==> config.mk <==
export PLATFORM = ihp-sg13g2
export DESIGN_NAME = rx_bps_gen
export DESIGN_NICKNAME = d
export VERILOG_FILES = /design/src/rtl/rx_bps_gen_pkg.sv /design/src/rtl/rx_bps_gen_os_tick_gen.sv /design/src/rtl/rx_bps_gen.sv
export SDC_FILE = /design/constraint.sdc
export NUM_CORES = 1
export LEC_CHECK = 0
export BUFFER_PORTS_ARGS = -buffer_cell sg13g2_buf_2
export CORE_UTILIZATION = 49
export DETAILED_ROUTE_END_ITERATION = 16
export PLACE_DENSITY = 0.78
export SLEW_MARGIN = 20
export SYNTH_ARGS = -nofsm -noshare
export SYNTH_HDL_FRONTEND = slang
export SYNTH_SLANG_ARGS = --single-unit
==> constraint.sdc <==
create_clock -name CLK -period 1.75 [get_ports CLK]
set_input_delay 0.175 -clock CLK [delete_from_list [all_inputs] [get_ports CLK]]
set_output_delay 0.175 -clock CLK [all_outputs]
set_load 0.02 [all_outputs]
==> src/rtl/rx_bps_gen_pkg.sv <==
// Shared definitions for the UART receive bit-timing generator.
// Holds the state encoding, the standard 50 MHz baud divisors and the divisor clamp helper.
package rx_bps_gen_pkg;

   typedef enum logic [1:0] {
      IDLE = 2'd0,
      RUN  = 2'd1,
      HOLD = 2'd2
   } state_t;

   localparam int unsigned DIV_9600_50M    = 5208;
   localparam int unsigned DIV_115200_50M  = 434;
   localparam int unsigned OS_LOG2_DEFAULT = 4;

   // A divisor below 2*OS would leave less than two clocks per oversample tick.
   function automatic int unsigned clamp_div(input int unsigned val, input int unsigned min_val);
      return (val < min_val) ? min_val : val;
   endfunction

endpackage

==> src/rtl/rx_bps_gen_os_tick_gen.sv <==
// Oversample tick generator: emits exactly 1<<OS_LOG2 evenly spaced ticks per bit,
// restarting its phase at every bit wrap.
module os_tick_gen
   import rx_bps_gen_pkg::*;
#(
   parameter int DIV_W   = 16,
   parameter int OS_LOG2 = OS_LOG2_DEFAULT
) (
   input  logic             clk,
   input  logic             rst_n,
   input  logic [DIV_W-1:0] os_div,
   input  logic             run,
   input  logic             bit_wrap,
   output logic             os_tick
);

   localparam int OS = 1 << OS_LOG2;

   logic [DIV_W-1:0]   os_cnt;
   logic [OS_LOG2:0]   tick_cnt;
   logic               ticks_left;
   logic               at_tick;

   assign ticks_left = (tick_cnt != (OS_LOG2 + 1)'(OS));
   assign at_tick    = run && ticks_left && (os_cnt == os_div - DIV_W'(1));
   assign os_tick    = at_tick;

   // Once OS ticks have been issued the sub-counter parks until the bit wraps.
   always_ff @(posedge clk) begin
      if (!rst_n || !run || bit_wrap) begin
         os_cnt   <= '0;
         tick_cnt <= '0;
      end else if (ticks_left) begin
         if (at_tick) begin
            os_cnt   <= '0;
            tick_cnt <= tick_cnt + (OS_LOG2 + 1)'(1);
         end else begin
            os_cnt <= os_cnt + DIV_W'(1);
         end
      end
   end

endmodule

==> src/rtl/rx_bps_gen.sv <==
// Bit-timing generator for the UART receive path: loadable divisor, mid-bit sample strobe,
// oversample ticks, bit-end strobe, bit index and frame-done.
module rx_bps_gen
   import rx_bps_gen_pkg::*;
#(
   parameter int DIV_W       = 16,
   parameter int DEFAULT_DIV = DIV_115200_50M,
   parameter int OS_LOG2     = OS_LOG2_DEFAULT,
   parameter int FRAME_BITS  = 10,
   localparam int IDX_W      = $clog2(FRAME_BITS)
) (
   input  logic             CLK,
   input  logic             RST_n,
   input  logic             Count_Sig,
   input  logic             Div_Load,
   input  logic [DIV_W-1:0] Div_Val,
   output logic             Load_Ack,
   output logic             Load_Err,
   output logic             Busy,
   output logic             Os_Tick,
   output logic             Sample_Pulse,
   output logic             Bit_End,
   output logic [IDX_W-1:0] Bit_Idx,
   output logic             Frame_Done
);

   localparam int unsigned MIN_DIV = 2 * (1 << OS_LOG2);

   state_t           state;
   state_t           next_state;
   logic [DIV_W-1:0] div_q;
   logic [DIV_W-1:0] os_div;
   logic [DIV_W-1:0] cnt;
   logic [DIV_W-1:0] div_clamped;
   logic             in_run;
   logic             bit_wrap;
   logic             last_bit;

   assign in_run      = (state == RUN);
   assign bit_wrap    = in_run && (cnt == div_q - DIV_W'(1));
   assign last_bit    = (Bit_Idx == IDX_W'(FRAME_BITS - 1));
   assign div_clamped = DIV_W'(clamp_div(32'(Div_Val), MIN_DIV));

   always_ff @(posedge CLK) begin
      if (!RST_n) begin
         state <= IDLE;
      end else begin
         state <= next_state;
      end
   end

   always_comb begin
      next_state = state;
      case (state)
         IDLE:    if (Count_Sig) next_state = RUN;
         RUN: begin
            if (!Count_Sig)              next_state = IDLE;
            else if (bit_wrap && last_bit) next_state = HOLD;
         end
         HOLD:    if (!Count_Sig) next_state = IDLE;
         default: next_state = IDLE;
      endcase
   end

   // Any move to IDLE (abort or normal release) clears the counters; HOLD keeps the last index.
   always_ff @(posedge CLK) begin
      if (!RST_n || next_state == IDLE) begin
         cnt     <= '0;
         Bit_Idx <= '0;
      end else if (in_run) begin
         if (bit_wrap) begin
            cnt <= '0;
            if (!last_bit) Bit_Idx <= Bit_Idx + IDX_W'(1);
         end else begin
            cnt <= cnt + DIV_W'(1);
         end
      end
   end

   // Loads are only honoured while idle so a running frame never changes period mid-bit.
   always_ff @(posedge CLK) begin
      if (!RST_n) begin
         div_q    <= DIV_W'(DEFAULT_DIV);
         os_div   <= DIV_W'(DEFAULT_DIV >> OS_LOG2);
         Load_Ack <= 1'b0;
         Load_Err <= 1'b0;
      end else begin
         Load_Ack <= Div_Load && (state == IDLE);
         Load_Err <= Div_Load && (state != IDLE);
         if (Div_Load && state == IDLE) begin
            div_q  <= div_clamped;
            os_div <= div_clamped >> OS_LOG2;
         end
      end
   end

   os_tick_gen #(
      .DIV_W   (DIV_W),
      .OS_LOG2 (OS_LOG2)
   ) u_os_tick_gen (
      .clk      (CLK),
      .rst_n    (RST_n),
      .os_div   (os_div),
      .run      (in_run),
      .bit_wrap (bit_wrap),
      .os_tick  (Os_Tick)
   );

   assign Busy         = (state != IDLE);
   assign Sample_Pulse = in_run && (cnt == (div_q >> 1));
   assign Bit_End      = bit_wrap;
   assign Frame_Done   = bit_wrap && last_bit;

endmodule

Yosys cells after proc, flatten, opt, wreduce, memory -nomap -nowiden
Index checks and enable logic that the tools add are counted.
Widths: inputs -> output; s select.
- equal/unequal tests: 7
- add/subtract/negate cells: 6
- multiplexer cells: 8
- bitwise logic cells: 1
- magnitude comparators: 1
- reductions and logical operators: 17
- operators by type and width (operator ; number):
    $mux 16 ; 3
    $add 16x1->16 const B ; 2
    $eq 16x16->1 ; 2
    $eq 16x15->1 ; 1
    $lt 16x6->1 const B ; 1
    $sub 16x1->16 const B ; 1
    $sub 12x1->13 const B ; 1
    $mux 2 ; 4
    $logic_and 1x1->1 ; 7
    $pmux 2 s3 ; 1
    $add 5x1->5 const B ; 1
    $ne 5x5->1 const B ; 1
    $add 4x1->4 const B ; 1
    $eq 4x4->1 const B ; 1
    $logic_not 2->1 ; 2
    $logic_or 1x1->1 ; 3
    $reduce_and 3->1 ; 1
    $eq 2x1->1 const B ; 1
    $eq 2x2->1 const B ; 1
    $logic_not 1->1 ; 2
    $reduce_and 2->1 ; 1
    $reduce_bool 2->1 ; 1
    $not 1->1 ; 1
- input port bits: 20
- output and inout bits: 11
- bits in registers: 73
- logic and storage cells: 49

Longest topological paths before layout
Gate-level depths: netlist of run 1.
- depth after elaboration: 9
- gate-level depth with buffers: 12
- depth with buffers taken out: 7

By module
From an unflattened synthesis of run 1, not the netlist that was laid out.
- cell total of the unflattened synthesis: 475
- area, all modules: 7603.9 µm²
- modules (own cells, without submodules) (module ; area an instance (µm²) ; instances ; sequential area each (µm²) ; cells an instance):
    rx_bps_gen ; 4699.1 ; 1 ; 1959.6 ; 290
    os_tick_gen ; 2904.8 ; 1 ; 1028.8 ; 185

Worst setup path after synthesis of run 1
OpenSTA, ideal clock, no wires.
- path kind: register to register
- start point: register div_q[4]
- end point: register state[0]
- setup time: 0.138 ns
- required time: 1.612 ns
- cell stages (with the launch flop): 10
- arrival: 1.620 ns
- slack: -0.007 ns
- clock period less this slack: 1.757 ns
- path buffers: 2
- cells stage by stage: dfrbpq_1 -> buf_8 -> or4_1 -> buf_4 -> nor4_1 -> mux2_1 -> a221oi_1 -> nand4_1 -> nor4_1 -> nor2_1
- word-level cells in the longest chain between the ends: 7
- ends and longest elaborated chain (element ; line ; text):
    start: declaration ; rx_bps_gen.sv:31 ; logic [DIV_W-1:0] div_q;
    start signal: assignment ; rx_bps_gen.sv:83 ; div_q <= DIV_W'(DEFAULT_DIV);
    start signal: assignment ; rx_bps_gen.sv:91 ; div_q <= div_clamped;
    $sub 16x1->16 ; rx_bps_gen.sv:40 ; assign bit_wrap = in_run && (cnt == div_q - DIV_W'(1));
    $eq 16x16->1 ; rx_bps_gen.sv:40 ;
    $logic_and 1x1->1 ; rx_bps_gen.sv:40 ;
    $logic_and 1x1->1 ; -- ;
    named net Frame_Done ; rx_bps_gen.sv:24 ; output logic Frame_Done
    $mux 2 ; rx_bps_gen.sv:58 ; else if (bit_wrap && last_bit) next_state = HOLD;
    $mux 2 ; rx_bps_gen.sv:57 ; if (!Count_Sig) next_state = IDLE;
    $pmux 2 s3 ; rx_bps_gen.sv:54 ; case (state)
    end signal: assignment ; rx_bps_gen.sv:48 ; state <= next_state;
    end: declaration ; rx_bps_gen.sv:29 ; state_t state;
The timed path passes the listed nets, and every way through them passes these cells.
A chain may end at the register's enable or synchronous reset.

Worst setup path after layout of run 1
- start point: register div_q[3]
- end point: output Frame_Done
- word-level cells in the longest chain between the ends: 4
- ends and longest elaborated chain (element ; line ; text):
    $sub 16x1->16 ; rx_bps_gen.sv:40 ;
    $eq 16x16->1 ; rx_bps_gen.sv:40 ;
    $logic_and 1x1->1 ; rx_bps_gen.sv:40 ;
    $logic_and 1x1->1 ; rx_bps_gen.sv:112 ; assign Frame_Done = bit_wrap && last_bit;
    end: declaration ; rx_bps_gen.sv:24 ;
Every way passes these cells.

==> impl_metrics.yaml, run 1 <==
routing:
  drtAntennaViolNets: 0
  topRoutingLayerUsed: "Metal5"
  drc_errors: 0
  first_iter_violations: 265
  via_per_inst: 5.957
  dr_wl_metal4_um: 821
  drt-metal2-wl_mm: 8.330
  wirelength_mm: 14.40
  vias: 3622
  drtPass1Iterations: 4
  route.metal3.wl_mm: 5.239
  routedWlPerCell_um: 23.68
placed_design:
  dp_hpwl_mm: 10.29
  pre_cts_ws_ns: -0.07375
  portBuffers: 30
  place_congestion: 0.4536
yosys:
  syn_inst: 465
  synthTopCellsByArea: "dfrbpq_1 41%, xor2_1 8.7%, xnor2_1 6.1%"
  yosysWarnings: 1
  synth_top_cell_by_area: "dfrbpq_1"
  synth_area_per_cell_um2: 15.83
  syn_area_um2: 7359
  synth.distinct_cells: 32
  synth_top_area_share_pct: 40.61
  seq_area_frac_synth_pct: 40.61
  ys_seq_elements: 61
setup_path:
  cp_max_fo: 4
  worstPathArrival_ns: 1.85
  crit_path_end_kind: "output port"
  crit_buf_inv: 2
  crit_family: "simple AND/OR/NAND/NOR gates"
  critPathKind: "flop to output port"
  required_ns: 1.57
  critPathSlowestCell: "or4_1"
  crit_path_max_incr_delay_ns: 0.27
  path_cells: "or4_1 > nor3_2 > nand3_1 > a221oi_1 > nand4_1 > buf_4 > nor4_2 > buf_2"
  cp-start-kind: "flop"
power_and_ir_drop:
  power.leakage_nw: 404.8
  cellPowerDensity_nw_per_um2: 363.7
  finalPower_w: 0.003322
  peakVddDrop_uv: 8076
sta:
  setup_slack_ns: -0.2782
  setup_violations: 27
  skew_ns: 0.004399
  fmax_mhz: 493.0
  period_minus_slack_ns: 2.028
  fanout_violations: 1
  maxSlewViolCount: 0
  slew_headroom_pct: 81.36
  hold_viol: 0
  rsz0062_at_grt: "yes"
  period_share_pct: 115.9
  tightest_slew_ns: 0.4674
global_routing:
  grt_pass1_wl_mm: 21.73
  grt_pass1_vias: 3417
  overflow: 0
  track_usage_pct: 7.736
  antenna_found_initial: 0
  grt_max_degree: 17
floorplan:
  fp.dieH_um: 157.6
  io_pins: 31
  rows: 32
  initial_utilization_pct: 49.90
  core_um2: 14750
  dieArea_um2: 24820
  nWellTaps: 0
  die_x_um: 157.6
flow_run:
  drv_cap: 0
cells_and_area:
  drive_above_1_share_pct: 21.71
  n_antenna_cell: 0
  nets: 627
  fin_util_pct: 61.93
  area.growth.synth_to_final_pct: 24.11
run_status:
  violations: "fanout limit, setup timing"
  status: "finished with violations"
cts:
  clock_path_buffers: 2
  cts_tree: "done"
  clkLatencyLatePin_ns: 0.33
  numClockSinks: 61
  path_clk_slew_ns: 0.03
  root_buffer: "buf_4"
  cts_buffers: 17
  ctsHtreeMaxLevel: 4
min_path:
  min_path_type: "input port to flop"
## worst register-to-register path, delay by kind of cell, from the launching register on
kind	cells	stage delay [ns]
buffers and inverters	4	0.44
and+or+nand+nor	5	0.86
AOI/OAI and AO/OA	2	0.18
DFF	1	0.19
## power breakdown
group / switching [W] / internal [W] / total (W)
combinational: 0.000154 / 0.000137 / 0.000291
sequential: 0.0000221 / 0.00191 / 0.00193
clock: 0.000405 / 0.000693 / 0.00110
total: 0.000581 / 0.00274 / 0.00332
## cells by family after synthesis
group           synth area share [%]
compound gates                 5.792
xor+xnor                       14.79
buf+inv                        7.002
flops                          40.61
mux                            3.452
other cells                  0.09862
simple gates                   28.26
## stage by stage
step | setup TNS, ns | instances | cell area (um^2) | hold WS, ns
floorplan | 0 | 525 | 7806 | 0.2705
CTS | -0.4538 | 592 | 8598 | 0.005785
global route | -3.684 | 608 | 9134 | 0.01843
global placement | -1.872 | 557 | 7951 | 0.3230
finish | -1.184 | 608 | 9134 | 0.03757
detailed placement | -0.8925 | 557 | 7951 | 0.3348
## registers in the layout (all words and copies together) (netlist names)
register / count
Bit_Idx: 4
Load_Ack: 1
Load_Err: 1
cnt: 16
div_q: 16
state: 2
u_os_tick_gen.os_cnt: 16
u_os_tick_gen.tick_cnt: 5
## path summary, 6_finish.rpt
check | slack, ns | startpoint | cells past startpoint | to
max reg2reg | -0.05 | div_q[3] | 11 | Bit_Idx[3]
min reg2reg | 0.35 | Bit_Idx[3] | 2 | Bit_Idx[3]
max | -0.28 | div_q[3] | 8 | Frame_Done
min | 0.04 | Div_Val[2] | 3 | div_q[2]
## cell usage in the layout, fill, tap and decap left out, drive strengths merged
cell type,instances
xor2,44
tiehi,61
and3,4
o21ai,12
or2,4
mux2,14
nand2b,9
and4,6
nor2,42
or3,1
a22oi,4
nor4,22
nand2,33
inv,13
a21oi,8
and2,24
buf,121
xnor2,31
or4,6
nor3,25
nand3,15
a21o,9
dlygate4sd3,1
nor2b,17
nand4,14
a221oi,6
nand3b,1
dfrbpq,61
## per-layer routing
layer	vias up	GRT usage (%)
Metal3	131	10.32
Metal5	-	0
Metal4	2	0.2207
Metal2	1640	21.72
Metal1	1849	-
## area by class of cell
class,instances,area (um^2)
fillers,748,5614
multi-input cells,351,4124
flip-flops and latches,61,3001
repair buffers,105,1103
tie cells,61,442.7
clock buffers,17,391.9
inverters,10,54.43
clock inverters,3,16.33
## cell usage after synthesis, drive strengths merged
cell    instances
a22oi           4
nand4          14
nand2b          9
or4             6
xnor2          31
and2           24
xor2           44
nand3b          1
dfrbpq         61
a21o            9
or2             4
buf            42
and4            6
mux2           14
nand2          33
or3             1
a21oi           8
nor3           25
nand3          15
a221oi          6
nor4           22
o21ai          12
nor2b          17
tiehi           1
and3            4
inv            10
nor2           42
## timing repair
item,CTS,global route
hold endpoints to repair,0,1
hold buffers,0,1
setup endpoints to repair,36,45
pin swaps,14,43
setup buffers,15,17
resized for setup,21,68
No activity file was read; power rests on OpenSTA's default activity.
==> run 2, diff against run 1 <==
--- a/config.mk
+++ b/config.mk
@@ -9,6 +9,7 @@
 export CORE_UTILIZATION = 49
 export DETAILED_ROUTE_END_ITERATION = 16
 export PLACE_DENSITY = 0.78
+export RECOVER_POWER = 25
 export SLEW_MARGIN = 20
 export SYNTH_ARGS = -nofsm -noshare
 export SYNTH_HDL_FRONTEND = slang
==> impl_metrics.yaml, run 2 (synthesized netlist as in run 1, its figures left out) <==
run_status:
  status: "finished with violations"
  violations: "fanout limit, setup timing"
cells_and_area:
  area.growth.synth_to_final_pct: 23.96
  reg_top3: "cnt (16), div_q (16), u_os_tick_gen.os_cnt (16)"
  n_antenna_cell: 0
  fin_util_pct: 61.86
  fin_cells: 608
  nFillCells: 748
  final_common_cell: "tiehi"
  multi_input_area_um2: 4124
  nets: 627
  final_cell_mix: "61 x tiehi, 54 x dfrbpq_1, 51 x buf_1"
  seq_area_um2: 3001
  drive_above_1_share_pct: 20.72
cts:
  cts_tree: "done"
  root_buffer: "buf_4"
  cts_buffers: 17
  clkLatencyLatePin_ns: 0.33
  path_clk_slew_ns: 0.03
  numClockSinks: 61
  ctsHtreeMaxLevel: 4
  clock_path_buffers: 2
setup_path:
  crit_buf_inv: 3
  crit_family: "simple AND/OR/NAND/NOR gates"
  path_cells: "buf_8 > nor4_2 > xnor2_1 > nand3_1 > a221oi_1 > nand4_1 > buf_4 > nor4_2 > buf_2"
  cp-start-kind: "flop"
  worstPathArrival_ns: 1.86
  required_ns: 1.57
  crit_path_end_kind: "output port"
  cp_max_fo: 8
  crit_top_cell: "nor4_2"
  critPathSlowestCell: "nor4_2"
  critPathKind: "flop to output port"
  crit_path_max_incr_delay_ns: 0.22
floorplan:
  rows: 32
  die_x_um: 157.6
  nWellTaps: 0
  initial_utilization_pct: 49.90
  io_pins: 31
  core_um2: 14750
  dieArea_um2: 24820
  fp.dieH_um: 157.6
global_routing:
  grt_max_degree: 17
  grt_pass1_wl_mm: 21.73
  grt_pass1_vias: 3417
  overflow: 0
  antenna_found_initial: 0
  track_usage_pct: 7.736
routing:
  drc_errors: 0
  drtPass1Iterations: 5
  dr_wl_metal4_mm: 1.007
  vias: 3664
  wirelength_mm: 14.39
  first_iter_violations: 242
  via_per_inst: 6.026
  drtAntennaViolNets: 0
  drt-metal2-wl_mm: 8.149
  route.metal3.wl_mm: 5.210
  routedWlPerCell_um: 23.66
sta:
  slew_headroom_pct: 81.27
  period_minus_slack_ns: 2.031
  fanout_violations: 1
  hold_viol: 0
  setup_slack_ns: -0.2809
  maxSlewViolCount: 0
  fmax_mhz: 492.4
  tightest_slew_ns: 0.4697
  period_share_pct: 116.1
  rsz0062_at_grt: "yes"
  setup_violations: 27
  hold-worst-slack_ns: 0.04073
  skew_ns: 0.005633
power_and_ir_drop:
  cellPowerDensity_nw_per_um2: 363.9
  power.leakage_nw: 405.0
  finalPower_w: 0.003320
  peakVddDrop_uv: 8065
placed_design:
  pre_cts_ws_ns: -0.07375
  portBuffers: 30
  place_congestion: 0.4536
  dp_hpwl_mm: 10.29
  place_inst: 557
flow_run:
  drv_cap: 0
min_path:
  min_path_type: "input port to flop"
-- run 2: final timing paths --
path	cells after the start	start	slack, ns	end
max	9	div_q[5]	-0.28	Frame_Done
min	3	Div_Val[2]	0.04	div_q[2]
max reg2reg	10	div_q[3]	-0.05	Bit_Idx[1]
min reg2reg	2	Bit_Idx[3]	0.34	Bit_Idx[3]
-- run 2: through the flow --
step / TNS [ns] / instance area, um^2
finish: -1.146 / 9123
global route: -3.684 / 9123
floorplan: 0 / 7806
global placement: -1.872 / 7951
CTS: -0.4538 / 8598
detailed placement: -0.8925 / 7951
-- run 2: routing by layer --
| layer | up-vias | track usage, % | share of wire [%] |
|---|---|---|---|
| Metal5 | - | 0 | 0.13 |
| Metal4 | 4 | 0.2207 | 7.0 |
| Metal3 | 161 | 10.32 | 36 |
| Metal2 | 1650 | 21.72 | 57 |
| Metal1 | 1849 | - | - |
-- run 2: layout make-up --
type | count | share of cell area, %
multi-input cells | 351 | 45.21
flip-flops and latches | 61 | 32.90
repair buffers | 105 | 11.97
tie cells | 61 | 4.853
clock buffers | 17 | 4.296
inverters | 10 | 0.5967
clock inverters | 3 | 0.1790
-- run 2: timing repair --
action,CTS,global route
pin swaps,14,43
setup buffers,15,17
endpoints found under the setup margin,36,45
endpoints found under the hold margin,0,1
gates cloned,0,0
gates resized for setup,21,68
hold buffers,0,1
-- run 2: where the power goes --
group	internal [W]	switching, W	total [W]
sequential	0.00191	0.0000222	0.00193
combinational	0.000136	0.000154	0.000290
clock	0.000693	0.000404	0.00110
-- run 2: tightest hold or removal path, stage by stage --
cell     delay, ns
buf_2         0.06
a22oi_1       0.07
nor2b_1       0.04
